==> config.mk <==
export PLATFORM = ihp-sg13g2
export DESIGN_NAME = crypto_engine_router_flat
export DESIGN_NICKNAME = d
export VERILOG_FILES = /design/src/rtl/crypto_rt_pkg.sv /design/src/rtl/crypto_engine_router_if.sv /design/src/rtl/crypto_rt_lane_mux.sv /design/src/rtl/crypto_engine_router.sv /design/src/flat_wrapper.sv
export SDC_FILE = /design/constraint.sdc
export NUM_CORES = 2
export LEC_CHECK = 0
export BUFFER_PORTS_ARGS = -buffer_cell sg13g2_buf_2
export CORE_AREA = 20 20 519 522
export CTS_BUF_LIST = sg13g2_buf_4 sg13g2_buf_8
export DETAILED_ROUTE_END_ITERATION = 8
export DIE_AREA = 0 0 539 542
export HOLD_SLACK_MARGIN = 0.03
export PLACE_DENSITY = 0.58
export REMOVE_ABC_BUFFERS = 1
export SLEW_MARGIN = 20
export SYNTH_ARGS = -nofsm -noshare
export SYNTH_HDL_FRONTEND = slang
export SYNTH_SLANG_ARGS = --single-unit
==> constraint.sdc <==
create_clock -name clk -period 10.1 [get_ports clk]
set_input_delay 1.01 -clock clk [delete_from_list [all_inputs] [get_ports clk]]
set_output_delay 1.01 -clock clk [all_outputs]
set_load 0.1 [all_outputs]
==> src/rtl/crypto_rt_pkg.sv <==
// -----------------------------------------------------------------------------
// crypto_rt_pkg
// Shared types and helpers for the crypto engine router: session state
// encoding, default stream/length widths and the keep popcount used by the
// byte counters.
// -----------------------------------------------------------------------------
package crypto_rt_pkg;

    localparam int DEF_DW   = 128;
    localparam int DEF_KW   = 16;
    localparam int DEF_LENW = 64;
    localparam int TAG_W    = 128;

    // Widest keep the popcount helper accepts; narrower keeps are zero-extended.
    localparam int KW_MAX   = 64;
    localparam int PCW      = $clog2(KW_MAX + 1);

    typedef enum logic [1:0] {
        ST_IDLE,
        ST_AAD,
        ST_PLD,
        ST_TAG
    } state_e;

    // Number of set keep bits. Holes are counted as-is; a non-contiguous keep
    // shows up later as a length mismatch rather than being rejected here.
    function automatic logic [PCW-1:0] popcount_keep(input logic [KW_MAX-1:0] keep);
        logic [PCW-1:0] n;
        n = '0;
        for (int i = 0; i < KW_MAX; i++) begin
            n = n + PCW'(keep[i]);
        end
        return n;
    endfunction

endpackage

==> src/rtl/crypto_engine_router_if.sv <==
// -----------------------------------------------------------------------------
// crypto_engine_router_if
// Upstream-facing stream bundle of the router: AAD in, payload in, payload out.
//   master : the stream source/sink outside the router (drives AAD/din, sinks dout)
//   slave  : the router itself
// -----------------------------------------------------------------------------
interface crypto_engine_router_if
    import crypto_rt_pkg::*;
#(
    parameter int DW = DEF_DW,
    parameter int KW = DEF_KW
) ();

    logic          aad_valid;
    logic          aad_ready;
    logic          aad_last;
    logic [DW-1:0] aad_data;
    logic [KW-1:0] aad_keep;

    logic          din_valid;
    logic          din_ready;
    logic          din_last;
    logic [DW-1:0] din_data;
    logic [KW-1:0] din_keep;

    logic          dout_valid;
    logic          dout_ready;
    logic          dout_last;
    logic [DW-1:0] dout_data;
    logic [KW-1:0] dout_keep;

    modport master (
        output aad_valid, aad_last, aad_data, aad_keep,
        output din_valid, din_last, din_data, din_keep,
        output dout_ready,
        input  aad_ready, din_ready,
        input  dout_valid, dout_last, dout_data, dout_keep
    );

    modport slave (
        input  aad_valid, aad_last, aad_data, aad_keep,
        input  din_valid, din_last, din_data, din_keep,
        input  dout_ready,
        output aad_ready, din_ready,
        output dout_valid, dout_last, dout_data, dout_keep
    );

endinterface

==> src/rtl/crypto_rt_lane_mux.sv <==
// -----------------------------------------------------------------------------
// crypto_rt_lane_mux
// One N->1 handshake lane. A scalar signal on the single side (one_in) is
// steered to engine `sel` only (many_out), and a W-bit slice from engine `sel`
// (many_in) is returned on the single side (one_out). Everything is 0 when
// en is low. Purely combinational: zero latency, no skid buffer.
//   en       in   lane enable (state match and no abort)
//   sel      in   selected engine
//   one_in   in   valid (ingress lanes) or ready (egress lane) from the port side
//   many_out out  per-engine copy of one_in, one-hot
//   many_in  in   per-engine W-bit slices (ready, or valid/last/keep/data)
//   one_out  out  slice of the selected engine
// -----------------------------------------------------------------------------
module crypto_rt_lane_mux #(
    parameter int N    = 2,
    parameter int SELW = 1,
    parameter int W    = 1
) (
    input  logic              en,
    input  logic [SELW-1:0]   sel,
    input  logic              one_in,
    output logic [N-1:0]      many_out,
    input  logic [N*W-1:0]    many_in,
    output logic [W-1:0]      one_out
);

    always_comb begin
        // NOTE: every output gets a default before the loop, so no path through
        // the block leaves a value held and no latch is inferred.
        many_out = '0;
        one_out  = '0;
        for (int i = 0; i < N; i++) begin
            if (en && (sel == SELW'(i))) begin
                many_out[i] = one_in;
                one_out     = many_in[i*W +: W];
            end
        end
    end

endmodule

==> src/rtl/crypto_engine_router.sv <==
// -----------------------------------------------------------------------------
// crypto_engine_router
// Steers one AAD/payload/tag session to one of N_ENG crypto engines chosen at
// start, and checks streamed byte counts against the programmed bit lengths.
// Only the selected engine ever sees valid/ready; all other lanes read 0.
// Ports:
//   clk, rst                     clock, asynchronous active-high reset
//   start, abort, eng_sel        session control (eng_sel sampled on start)
//   len_aad_bits, len_pld_bits   programmed lengths in bits, sampled on start
//   busy, done, err_len, err_sel session status
//   s                            upstream AAD / payload-in / payload-out streams
//   tag_out, tag_out_valid       tag captured from the selected engine
//   e_start, e_abort             per-engine one-hot pulses
//   e_aad_*, e_din_*, e_dout_*   per-engine stream handshakes (ingress data fans out)
//   e_tag, e_tag_valid           per-engine tag, engine i at slice i
// -----------------------------------------------------------------------------
module crypto_engine_router
    import crypto_rt_pkg::*;
#(
    parameter int N_ENG = 2,
    parameter int DW    = DEF_DW,
    parameter int KW    = DEF_KW,
    parameter int LENW  = DEF_LENW,
    parameter int SELW  = 1
) (
    input  logic                   clk,
    input  logic                   rst,
    input  logic                   start,
    input  logic                   abort,
    input  logic [SELW-1:0]        eng_sel,
    input  logic [LENW-1:0]        len_aad_bits,
    input  logic [LENW-1:0]        len_pld_bits,
    output logic                   busy,
    output logic                   done,
    output logic                   err_len,
    output logic                   err_sel,
    crypto_engine_router_if.slave  s,
    output logic [TAG_W-1:0]       tag_out,
    output logic                   tag_out_valid,
    output logic [N_ENG-1:0]       e_start,
    output logic [N_ENG-1:0]       e_abort,
    output logic [N_ENG-1:0]       e_aad_valid,
    input  logic [N_ENG-1:0]       e_aad_ready,
    output logic [DW-1:0]          e_aad_data,
    output logic [KW-1:0]          e_aad_keep,
    output logic                   e_aad_last,
    output logic [N_ENG-1:0]       e_din_valid,
    input  logic [N_ENG-1:0]       e_din_ready,
    output logic [DW-1:0]          e_din_data,
    output logic [KW-1:0]          e_din_keep,
    output logic                   e_din_last,
    input  logic [N_ENG-1:0]       e_dout_valid,
    output logic [N_ENG-1:0]       e_dout_ready,
    input  logic [N_ENG*DW-1:0]    e_dout_data,
    input  logic [N_ENG*KW-1:0]    e_dout_keep,
    input  logic [N_ENG-1:0]       e_dout_last,
    input  logic [N_ENG*TAG_W-1:0] e_tag,
    input  logic [N_ENG-1:0]       e_tag_valid
);

    localparam int CW = LENW - 3;    // byte counters; bit length = count * 8
    localparam int PW = DW + KW + 2; // egress bundle {valid, last, keep, data}

    function automatic logic [N_ENG-1:0] onehot(input logic [SELW-1:0] idx);
        logic [N_ENG-1:0] v;
        v = '0;
        for (int i = 0; i < N_ENG; i++) begin
            v[i] = (idx == SELW'(i));
        end
        return v;
    endfunction

    function automatic logic [CW-1:0] keep_bytes(input logic [KW-1:0] keep);
        return CW'(popcount_keep(KW_MAX'(keep)));
    endfunction

    state_e            state_q, state_d;
    logic [SELW-1:0]   sel_q, sel_d;
    logic [LENW-1:0]   len_aad_q, len_aad_d, len_pld_q, len_pld_d;
    logic [CW-1:0]     aad_cnt_q, aad_cnt_d, din_cnt_q, din_cnt_d, dout_cnt_q, dout_cnt_d;
    logic              err_len_q, err_len_d;
    logic              done_q, done_d;
    logic [TAG_W-1:0]  tag_out_q, tag_out_d;
    logic              tag_valid_q, tag_valid_d;

    logic              aad_en, pld_en, aad_ready, din_ready;
    logic              aad_hs, din_hs, dout_hs;
    logic [N_ENG*PW-1:0] dout_bundle;
    logic [PW-1:0]     dout_out;
    logic [TAG_W-1:0]  sel_tag;
    logic              sel_tag_valid;
    logic              sel_ok;

    // Abort drops every lane in the same cycle it is raised.
    assign aad_en = (state_q == ST_AAD) && !abort;
    assign pld_en = (state_q == ST_PLD) && !abort;

    // Ingress data/keep/last go to all engines; only valid is steered.
    assign e_aad_data = s.aad_data;
    assign e_aad_keep = s.aad_keep;
    assign e_aad_last = s.aad_last;
    assign e_din_data = s.din_data;
    assign e_din_keep = s.din_keep;
    assign e_din_last = s.din_last;

    crypto_rt_lane_mux #(.N(N_ENG), .SELW(SELW), .W(1)) u_aad_mux (
        .en(aad_en), .sel(sel_q), .one_in(s.aad_valid),
        .many_out(e_aad_valid), .many_in(e_aad_ready), .one_out(aad_ready)
    );

    crypto_rt_lane_mux #(.N(N_ENG), .SELW(SELW), .W(1)) u_din_mux (
        .en(pld_en), .sel(sel_q), .one_in(s.din_valid),
        .many_out(e_din_valid), .many_in(e_din_ready), .one_out(din_ready)
    );

    for (genvar g = 0; g < N_ENG; g++) begin : g_dout_pack
        assign dout_bundle[g*PW +: PW] = {e_dout_valid[g], e_dout_last[g],
                                          e_dout_keep[g*KW +: KW], e_dout_data[g*DW +: DW]};
    end

    crypto_rt_lane_mux #(.N(N_ENG), .SELW(SELW), .W(PW)) u_dout_mux (
        .en(pld_en), .sel(sel_q), .one_in(s.dout_ready),
        .many_out(e_dout_ready), .many_in(dout_bundle), .one_out(dout_out)
    );

    assign s.aad_ready = aad_ready;
    assign s.din_ready = din_ready;
    assign {s.dout_valid, s.dout_last, s.dout_keep, s.dout_data} = dout_out;

    assign aad_hs  = s.aad_valid && aad_ready;
    assign din_hs  = s.din_valid && din_ready;
    assign dout_hs = dout_out[PW-1] && s.dout_ready;

    // Tag lane of the session engine; other engines' tag_valid never matters.
    always_comb begin
        sel_tag       = '0;
        sel_tag_valid = 1'b0;
        for (int i = 0; i < N_ENG; i++) begin
            if (sel_q == SELW'(i)) begin
                sel_tag       = e_tag[i*TAG_W +: TAG_W];
                sel_tag_valid = e_tag_valid[i];
            end
        end
    end

    assign sel_ok = ({1'b0, eng_sel} < (SELW+1)'(N_ENG));

    always_comb begin
        state_d     = state_q;
        sel_d       = sel_q;
        len_aad_d   = len_aad_q;
        len_pld_d   = len_pld_q;
        aad_cnt_d   = aad_cnt_q;
        din_cnt_d   = din_cnt_q;
        dout_cnt_d  = dout_cnt_q;
        err_len_d   = err_len_q;
        tag_out_d   = tag_out_q;
        done_d      = 1'b0;
        tag_valid_d = 1'b0;
        e_start     = '0;
        e_abort     = '0;
        err_sel     = 1'b0;

        if (abort && state_q != ST_IDLE) begin
            e_abort = onehot(sel_q);
            state_d = ST_IDLE;
        end else begin
            case (state_q)
                ST_IDLE: begin
                    if (start && sel_ok) begin
                        sel_d      = eng_sel;
                        len_aad_d  = len_aad_bits;
                        len_pld_d  = len_pld_bits;
                        aad_cnt_d  = '0;
                        din_cnt_d  = '0;
                        dout_cnt_d = '0;
                        err_len_d  = 1'b0;
                        e_start    = onehot(eng_sel);
                        if (len_aad_bits != '0)      state_d = ST_AAD;
                        else if (len_pld_bits != '0) state_d = ST_PLD;
                        else                         state_d = ST_TAG;
                    end else if (start) begin
                        err_sel = 1'b1;
                    end
                end
                ST_AAD: begin
                    if (aad_hs) begin
                        aad_cnt_d = aad_cnt_q + keep_bytes(s.aad_keep);
                        if (s.aad_last) begin
                            // Compare includes the closing beat, hence the _d count.
                            if ({aad_cnt_d, 3'b000} != len_aad_q) err_len_d = 1'b1;
                            state_d = (len_pld_q != '0) ? ST_PLD : ST_TAG;
                        end
                    end
                end
                ST_PLD: begin
                    if (din_hs)  din_cnt_d  = din_cnt_q  + keep_bytes(s.din_keep);
                    if (dout_hs) dout_cnt_d = dout_cnt_q + keep_bytes(s.dout_keep);
                    // Only egress closes the phase; din_last is just forwarded.
                    if (dout_hs && s.dout_last) begin
                        if (({din_cnt_d, 3'b000} != len_pld_q) || (dout_cnt_d != din_cnt_d))
                            err_len_d = 1'b1;
                        state_d = ST_TAG;
                    end
                end
                ST_TAG: begin
                    if (sel_tag_valid) begin
                        tag_out_d   = sel_tag;
                        tag_valid_d = 1'b1;
                        done_d      = 1'b1;
                        state_d     = ST_IDLE;
                    end
                end
                default: state_d = ST_IDLE;
            endcase
        end
    end

    // NOTE: state is updated with non-blocking assignments so every flop samples
    // the pre-edge values regardless of statement order.
    always_ff @(posedge clk or posedge rst) begin
        if (rst) begin
            state_q     <= ST_IDLE;
            sel_q       <= '0;
            len_aad_q   <= '0;
            len_pld_q   <= '0;
            aad_cnt_q   <= '0;
            din_cnt_q   <= '0;
            dout_cnt_q  <= '0;
            err_len_q   <= 1'b0;
            done_q      <= 1'b0;
            tag_out_q   <= '0;
            tag_valid_q <= 1'b0;
        end else begin
            state_q     <= state_d;
            sel_q       <= sel_d;
            len_aad_q   <= len_aad_d;
            len_pld_q   <= len_pld_d;
            aad_cnt_q   <= aad_cnt_d;
            din_cnt_q   <= din_cnt_d;
            dout_cnt_q  <= dout_cnt_d;
            err_len_q   <= err_len_d;
            done_q      <= done_d;
            tag_out_q   <= tag_out_d;
            tag_valid_q <= tag_valid_d;
        end
    end

    assign busy          = (state_q != ST_IDLE);
    assign done          = done_q;
    assign err_len       = err_len_q;
    assign tag_out       = tag_out_q;
    assign tag_out_valid = tag_valid_q;

endmodule

==> src/flat_wrapper.sv <==
// flat-port wrapper written by rule: the top's interface ports become plain ports
module crypto_engine_router_flat import crypto_rt_pkg::*;
#(
    parameter int N_ENG = 2,
    parameter int DW    = DEF_DW,
    parameter int KW    = DEF_KW,
    parameter int LENW  = DEF_LENW,
    parameter int SELW  = 1
)
  (clk, rst, start, abort, eng_sel, len_aad_bits, len_pld_bits, busy, done, err_len, err_sel, tag_out, tag_out_valid, e_start, e_abort, e_aad_valid, e_aad_ready, e_aad_data, e_aad_keep, e_aad_last, e_din_valid, e_din_ready, e_din_data, e_din_keep, e_din_last, e_dout_valid, e_dout_ready, e_dout_data, e_dout_keep, e_dout_last, e_tag, e_tag_valid, s_aad_valid, s_aad_last, s_aad_data, s_aad_keep, s_din_valid, s_din_last, s_din_data, s_din_keep, s_dout_ready, s_aad_ready, s_din_ready, s_dout_valid, s_dout_last, s_dout_data, s_dout_keep);
  crypto_engine_router_if #(.DW(DW), .KW(KW)) s_i ();
  input  logic clk;
  input  logic rst;
  input  logic start;
  input  logic abort;
  input  logic [SELW-1:0] eng_sel;
  input  logic [LENW-1:0] len_aad_bits;
  input  logic [LENW-1:0] len_pld_bits;
  output logic busy;
  output logic done;
  output logic err_len;
  output logic err_sel;
  output logic [TAG_W-1:0] tag_out;
  output logic tag_out_valid;
  output logic [N_ENG-1:0] e_start;
  output logic [N_ENG-1:0] e_abort;
  output logic [N_ENG-1:0] e_aad_valid;
  input  logic [N_ENG-1:0] e_aad_ready;
  output logic [DW-1:0] e_aad_data;
  output logic [KW-1:0] e_aad_keep;
  output logic e_aad_last;
  output logic [N_ENG-1:0] e_din_valid;
  input  logic [N_ENG-1:0] e_din_ready;
  output logic [DW-1:0] e_din_data;
  output logic [KW-1:0] e_din_keep;
  output logic e_din_last;
  input  logic [N_ENG-1:0] e_dout_valid;
  output logic [N_ENG-1:0] e_dout_ready;
  input  logic [N_ENG*DW-1:0] e_dout_data;
  input  logic [N_ENG*KW-1:0] e_dout_keep;
  input  logic [N_ENG-1:0] e_dout_last;
  input  logic [N_ENG*TAG_W-1:0] e_tag;
  input  logic [N_ENG-1:0] e_tag_valid;
  input wire logic [$bits(s_i.aad_valid)-1:0] s_aad_valid;
  input wire logic [$bits(s_i.aad_last)-1:0] s_aad_last;
  input wire logic [$bits(s_i.aad_data)-1:0] s_aad_data;
  input wire logic [$bits(s_i.aad_keep)-1:0] s_aad_keep;
  input wire logic [$bits(s_i.din_valid)-1:0] s_din_valid;
  input wire logic [$bits(s_i.din_last)-1:0] s_din_last;
  input wire logic [$bits(s_i.din_data)-1:0] s_din_data;
  input wire logic [$bits(s_i.din_keep)-1:0] s_din_keep;
  input wire logic [$bits(s_i.dout_ready)-1:0] s_dout_ready;
  output wire logic [$bits(s_i.aad_ready)-1:0] s_aad_ready;
  output wire logic [$bits(s_i.din_ready)-1:0] s_din_ready;
  output wire logic [$bits(s_i.dout_valid)-1:0] s_dout_valid;
  output wire logic [$bits(s_i.dout_last)-1:0] s_dout_last;
  output wire logic [$bits(s_i.dout_data)-1:0] s_dout_data;
  output wire logic [$bits(s_i.dout_keep)-1:0] s_dout_keep;
  assign s_i.aad_valid = s_aad_valid;
  assign s_i.aad_last = s_aad_last;
  assign s_i.aad_data = s_aad_data;
  assign s_i.aad_keep = s_aad_keep;
  assign s_i.din_valid = s_din_valid;
  assign s_i.din_last = s_din_last;
  assign s_i.din_data = s_din_data;
  assign s_i.din_keep = s_din_keep;
  assign s_i.dout_ready = s_dout_ready;
  assign s_aad_ready = s_i.aad_ready;
  assign s_din_ready = s_i.din_ready;
  assign s_dout_valid = s_i.dout_valid;
  assign s_dout_last = s_i.dout_last;
  assign s_dout_data = s_i.dout_data;
  assign s_dout_keep = s_i.dout_keep;
  crypto_engine_router #(.N_ENG(N_ENG), .DW(DW), .KW(KW), .LENW(LENW), .SELW(SELW)) u_core (.clk(clk), .rst(rst), .start(start), .abort(abort), .eng_sel(eng_sel), .len_aad_bits(len_aad_bits), .len_pld_bits(len_pld_bits), .busy(busy), .done(done), .err_len(err_len), .err_sel(err_sel), .s(s_i), .tag_out(tag_out), .tag_out_valid(tag_out_valid), .e_start(e_start), .e_abort(e_abort), .e_aad_valid(e_aad_valid), .e_aad_ready(e_aad_ready), .e_aad_data(e_aad_data), .e_aad_keep(e_aad_keep), .e_aad_last(e_aad_last), .e_din_valid(e_din_valid), .e_din_ready(e_din_ready), .e_din_data(e_din_data), .e_din_keep(e_din_keep), .e_din_last(e_din_last), .e_dout_valid(e_dout_valid), .e_dout_ready(e_dout_ready), .e_dout_data(e_dout_data), .e_dout_keep(e_dout_keep), .e_dout_last(e_dout_last), .e_tag(e_tag), .e_tag_valid(e_tag_valid));
endmodule
==> results.md <==
* Post-synthesis xor/xnor area fraction at 0.06602
* Num CTS Buffers at 77
* P&R area growth vs syn at 10.47%
* Dpl hpwl at 298.9 mm
* CTS clk-pin slew, worst paths at 0.03 ns
* Height of the chip at 542 um
* Status: complete, but fails checks
* IO Port Bufs at 1045
* Yosys reg bits at 444
* Worst setup EP type: register
* Most used cell, CP: buf_1
* Total GRT Usage at 0.1442
* Commonest non-fill, non-tap cell in the layout: buf_2
* Most frequent cells in the layout: 1045 x buf_2, 444 x dfrbpq_1, 435 x o21ai_1
* Slew Limit Fails at 0
* Post-Layout Cell Count at 5557
* CP max-delay cell: dfrbpq_1
* Fin nets at 6520
* Share of cells above drive strength 1 at 0.2090
* Post-Route WL at 341.0 mm
* Hold buffer count at CTS at 0
* Grt ovf at 0
* Post-synthesis compound-gate area fraction at 0.1445
* Clock root cell: buf_8
* Worst Path Buf+Inv at 9
* Crit Path Category: register to register
* Core area at 0.2488 mm2
* Worst path required time at 10.35 ns
* Fill cell count at 17080
* Post-CTS Setup Inserts at 0
* Final min period at 6.234 ns
* Post-synthesis cell area at 0.06530 mm2
* TritonCTS Sinks at 444
* Routed Antenna Nets at 0
* Number of H-tree levels at 4
* Cell Pwr Density at 109.5 mW/mm2
* Via count at 39000
* TritonCTS clock tree: built
* Final count of hold timing violations at 0
* Cells after synthesis at 4993
* WL/cell at 61.37 um
* First-pass detailed-route iteration total at 5
* DR iter-0 viols at 3531
* Simple-Gate Fraction of Synth Area at 0.2769
* Synth Flop Type: dfrbpq_1
* Min-delay src: u_core.tag_out[84]
* CP Launch Point: u_core.sel_q
* Setup total negative slack at 0 ns
* Largest net degree at the start of global routing at 17
* DR DRC count at 0
* Leakage at 11340 nW
* Largest family of logic cells by synthesized area: simple AND/OR/NAND/NOR gates
* Die area at 0.2921 mm2
* Max VDD drop at 5.139 mV
* Metal3 wire len at 168.9 mm
* CP Data Arrival Time at 6.48 ns
* Rel. slew slack at 0.7115
* Mux cell area share after synthesis at 0.05474
* Starting Density at 0.2624
* Tapcells at 0
* Pins over their fanout limit at 3
* FF-to-FF Start: u_core.sel_q
* DR vias/cell at 7.017
* Placer congestion estimate at 0.6921
* Worst skew pair latency at 0.40 ns
* Failing checks: max-fanout violations
* Initial antenna violation count at 9
* Max Freq at 160.4 MHz
* Hold Crit Class: register to register
* Routed Metal2 length at 113.5 mm
* Rows at 132
* Least-Margin Pin Slew at 0.7233 ns
* Final Util at 0.2899
* RSZ-0062 raised after global routing: no
* Largest stage delay, worst path at 0.44 ns
* Max Root-Sink Buffers at 3
* Cell family with most CP delay: simple AND/OR/NAND/NOR gates
* Number of global-route vias before repair at 37660
* Cts repair resizes at 0
* Fin crit share at 0.6172
* First-pass GRT wire length at 428.0 mm
* Seq/Total Area, Yosys at 0.3331
* # IOs at 1561
* Avg Cell Area, Syn at 13.08 um2
* Synth unique cells at 37
* Die Wd at 539 um
* Setup violators final at 0
* Worst setup skew after layout at 0.02339 ns
* DR WL Metal4 at 19.55 mm
* Worst-path maximum fanout at 8
* Placed Cells at 5461
* Total of max-cap violations at 0
* Yosys Warn Count at 1
* Critical path startpoint category: register
-- cell families (layout without fill, tap and decap cells) --
logic type      after synthesis  in the layout
simple gates               2001           2001
buf+inv                    1078           1640
compound gates              975            975
flops                       444            444
xor+xnor                    297            297
mux                         197            197
other cells                   1              3
-- per-stage QoR --
step	setup WS, ns	hold slack, ns	power [W]	instance area, um2
2_1_floorplan	0.05195	0.2636	0.005739	57820
3_3_place_gp	3.820	0.2719	0.006724	70070
3_5_place_dp	3.752	0.2754	0.006737	70070
4_1_cts	3.940	0.2860	0.007873	72130
5_1_grt	3.351	0.2951	0.008235	72130
6_report	3.866	0.2811	0.007901	72140
-- routing by layer --
layer   GRT usage  vias up  part of all wire
Metal1          -    17990                 -
Metal2     0.2311    18580              0.33
Metal3     0.2594     1909              0.50
Metal4    0.01645      516             0.057
Metal5    0.06126        -              0.11
-- area by class of cell --
type,instances,area (um2),share of cell area
Tie cell,1,7.258,0.0001006
Sequential cell,444,21750,0.3015
Inverter,120,656.8,0.009105
Clock buffer,83,1958,0.02714
Timing Repair Buffer,1426,12250,0.1697
Multi-Input combinational cell,3470,35410,0.4908
Antenna cell,2,10.89,0.0001509
Clock inverter,11,101.6,0.001408
-- path summary, 6_finish.rpt --
path	end	slack, ns	depth (start not counted)
min in group asynchronous	u_core.len_pld_q[57]	1.00	2
max reg2reg	u_core.err_len	3.87	29
max in group asynchronous	u_core.len_pld_q[29]	7.22	9
min reg2reg	u_core.tag_out[84]	0.28	2
max	u_core.err_len	3.87	29
min	u_core.tag_out[84]	0.28	2
-- tightest hold or removal path, stage by stage (launching register included) --
cell	delay, ns
dfrbpq_1	0.18
nand2_1	0.04
o21ai_1	0.04
-- state kept, by name, indices dropped and copies added (netlist names) --
name and count:
u_core.tag_out 128, u_core.len_aad_q 64, u_core.len_pld_q 64, u_core.aad_cnt_q 61
u_core.din_cnt_q 61, u_core.dout_cnt_q 61, u_core.state_q 2, u_core.done 1
u_core.err_len 1, u_core.sel_q 1
-- synth_stat cells (all sizes together), types with 43 or more instances --
master	count	area, um2
and3	54	685.8
xnor2	198	2874
o21ai	435	3946
nor4	143	1677
nor2	299	2174
nand3	253	2295
a21oi	379	3455
nand2b	52	471.7
or2	49	444.5
xor2	99	1437
buf	958	7477
and2	337	3057
dfrbpq	444	21750
a22oi	47	509.9
nor3	126	1172
mux2	197	3574
a21o	71	901.8
nand2	434	3161
nand4	116	1263
a221oi	43	624.2
inv	120	656.8
-- power breakdown --
group	switching [W]	internal (W)	total, W
clock	0.000523	0.000613	0.00115
combinational	0.00241	0.00101	0.00342
sequential	0.000318	0.00302	0.00334
Power figures use the tool's default switching activity.
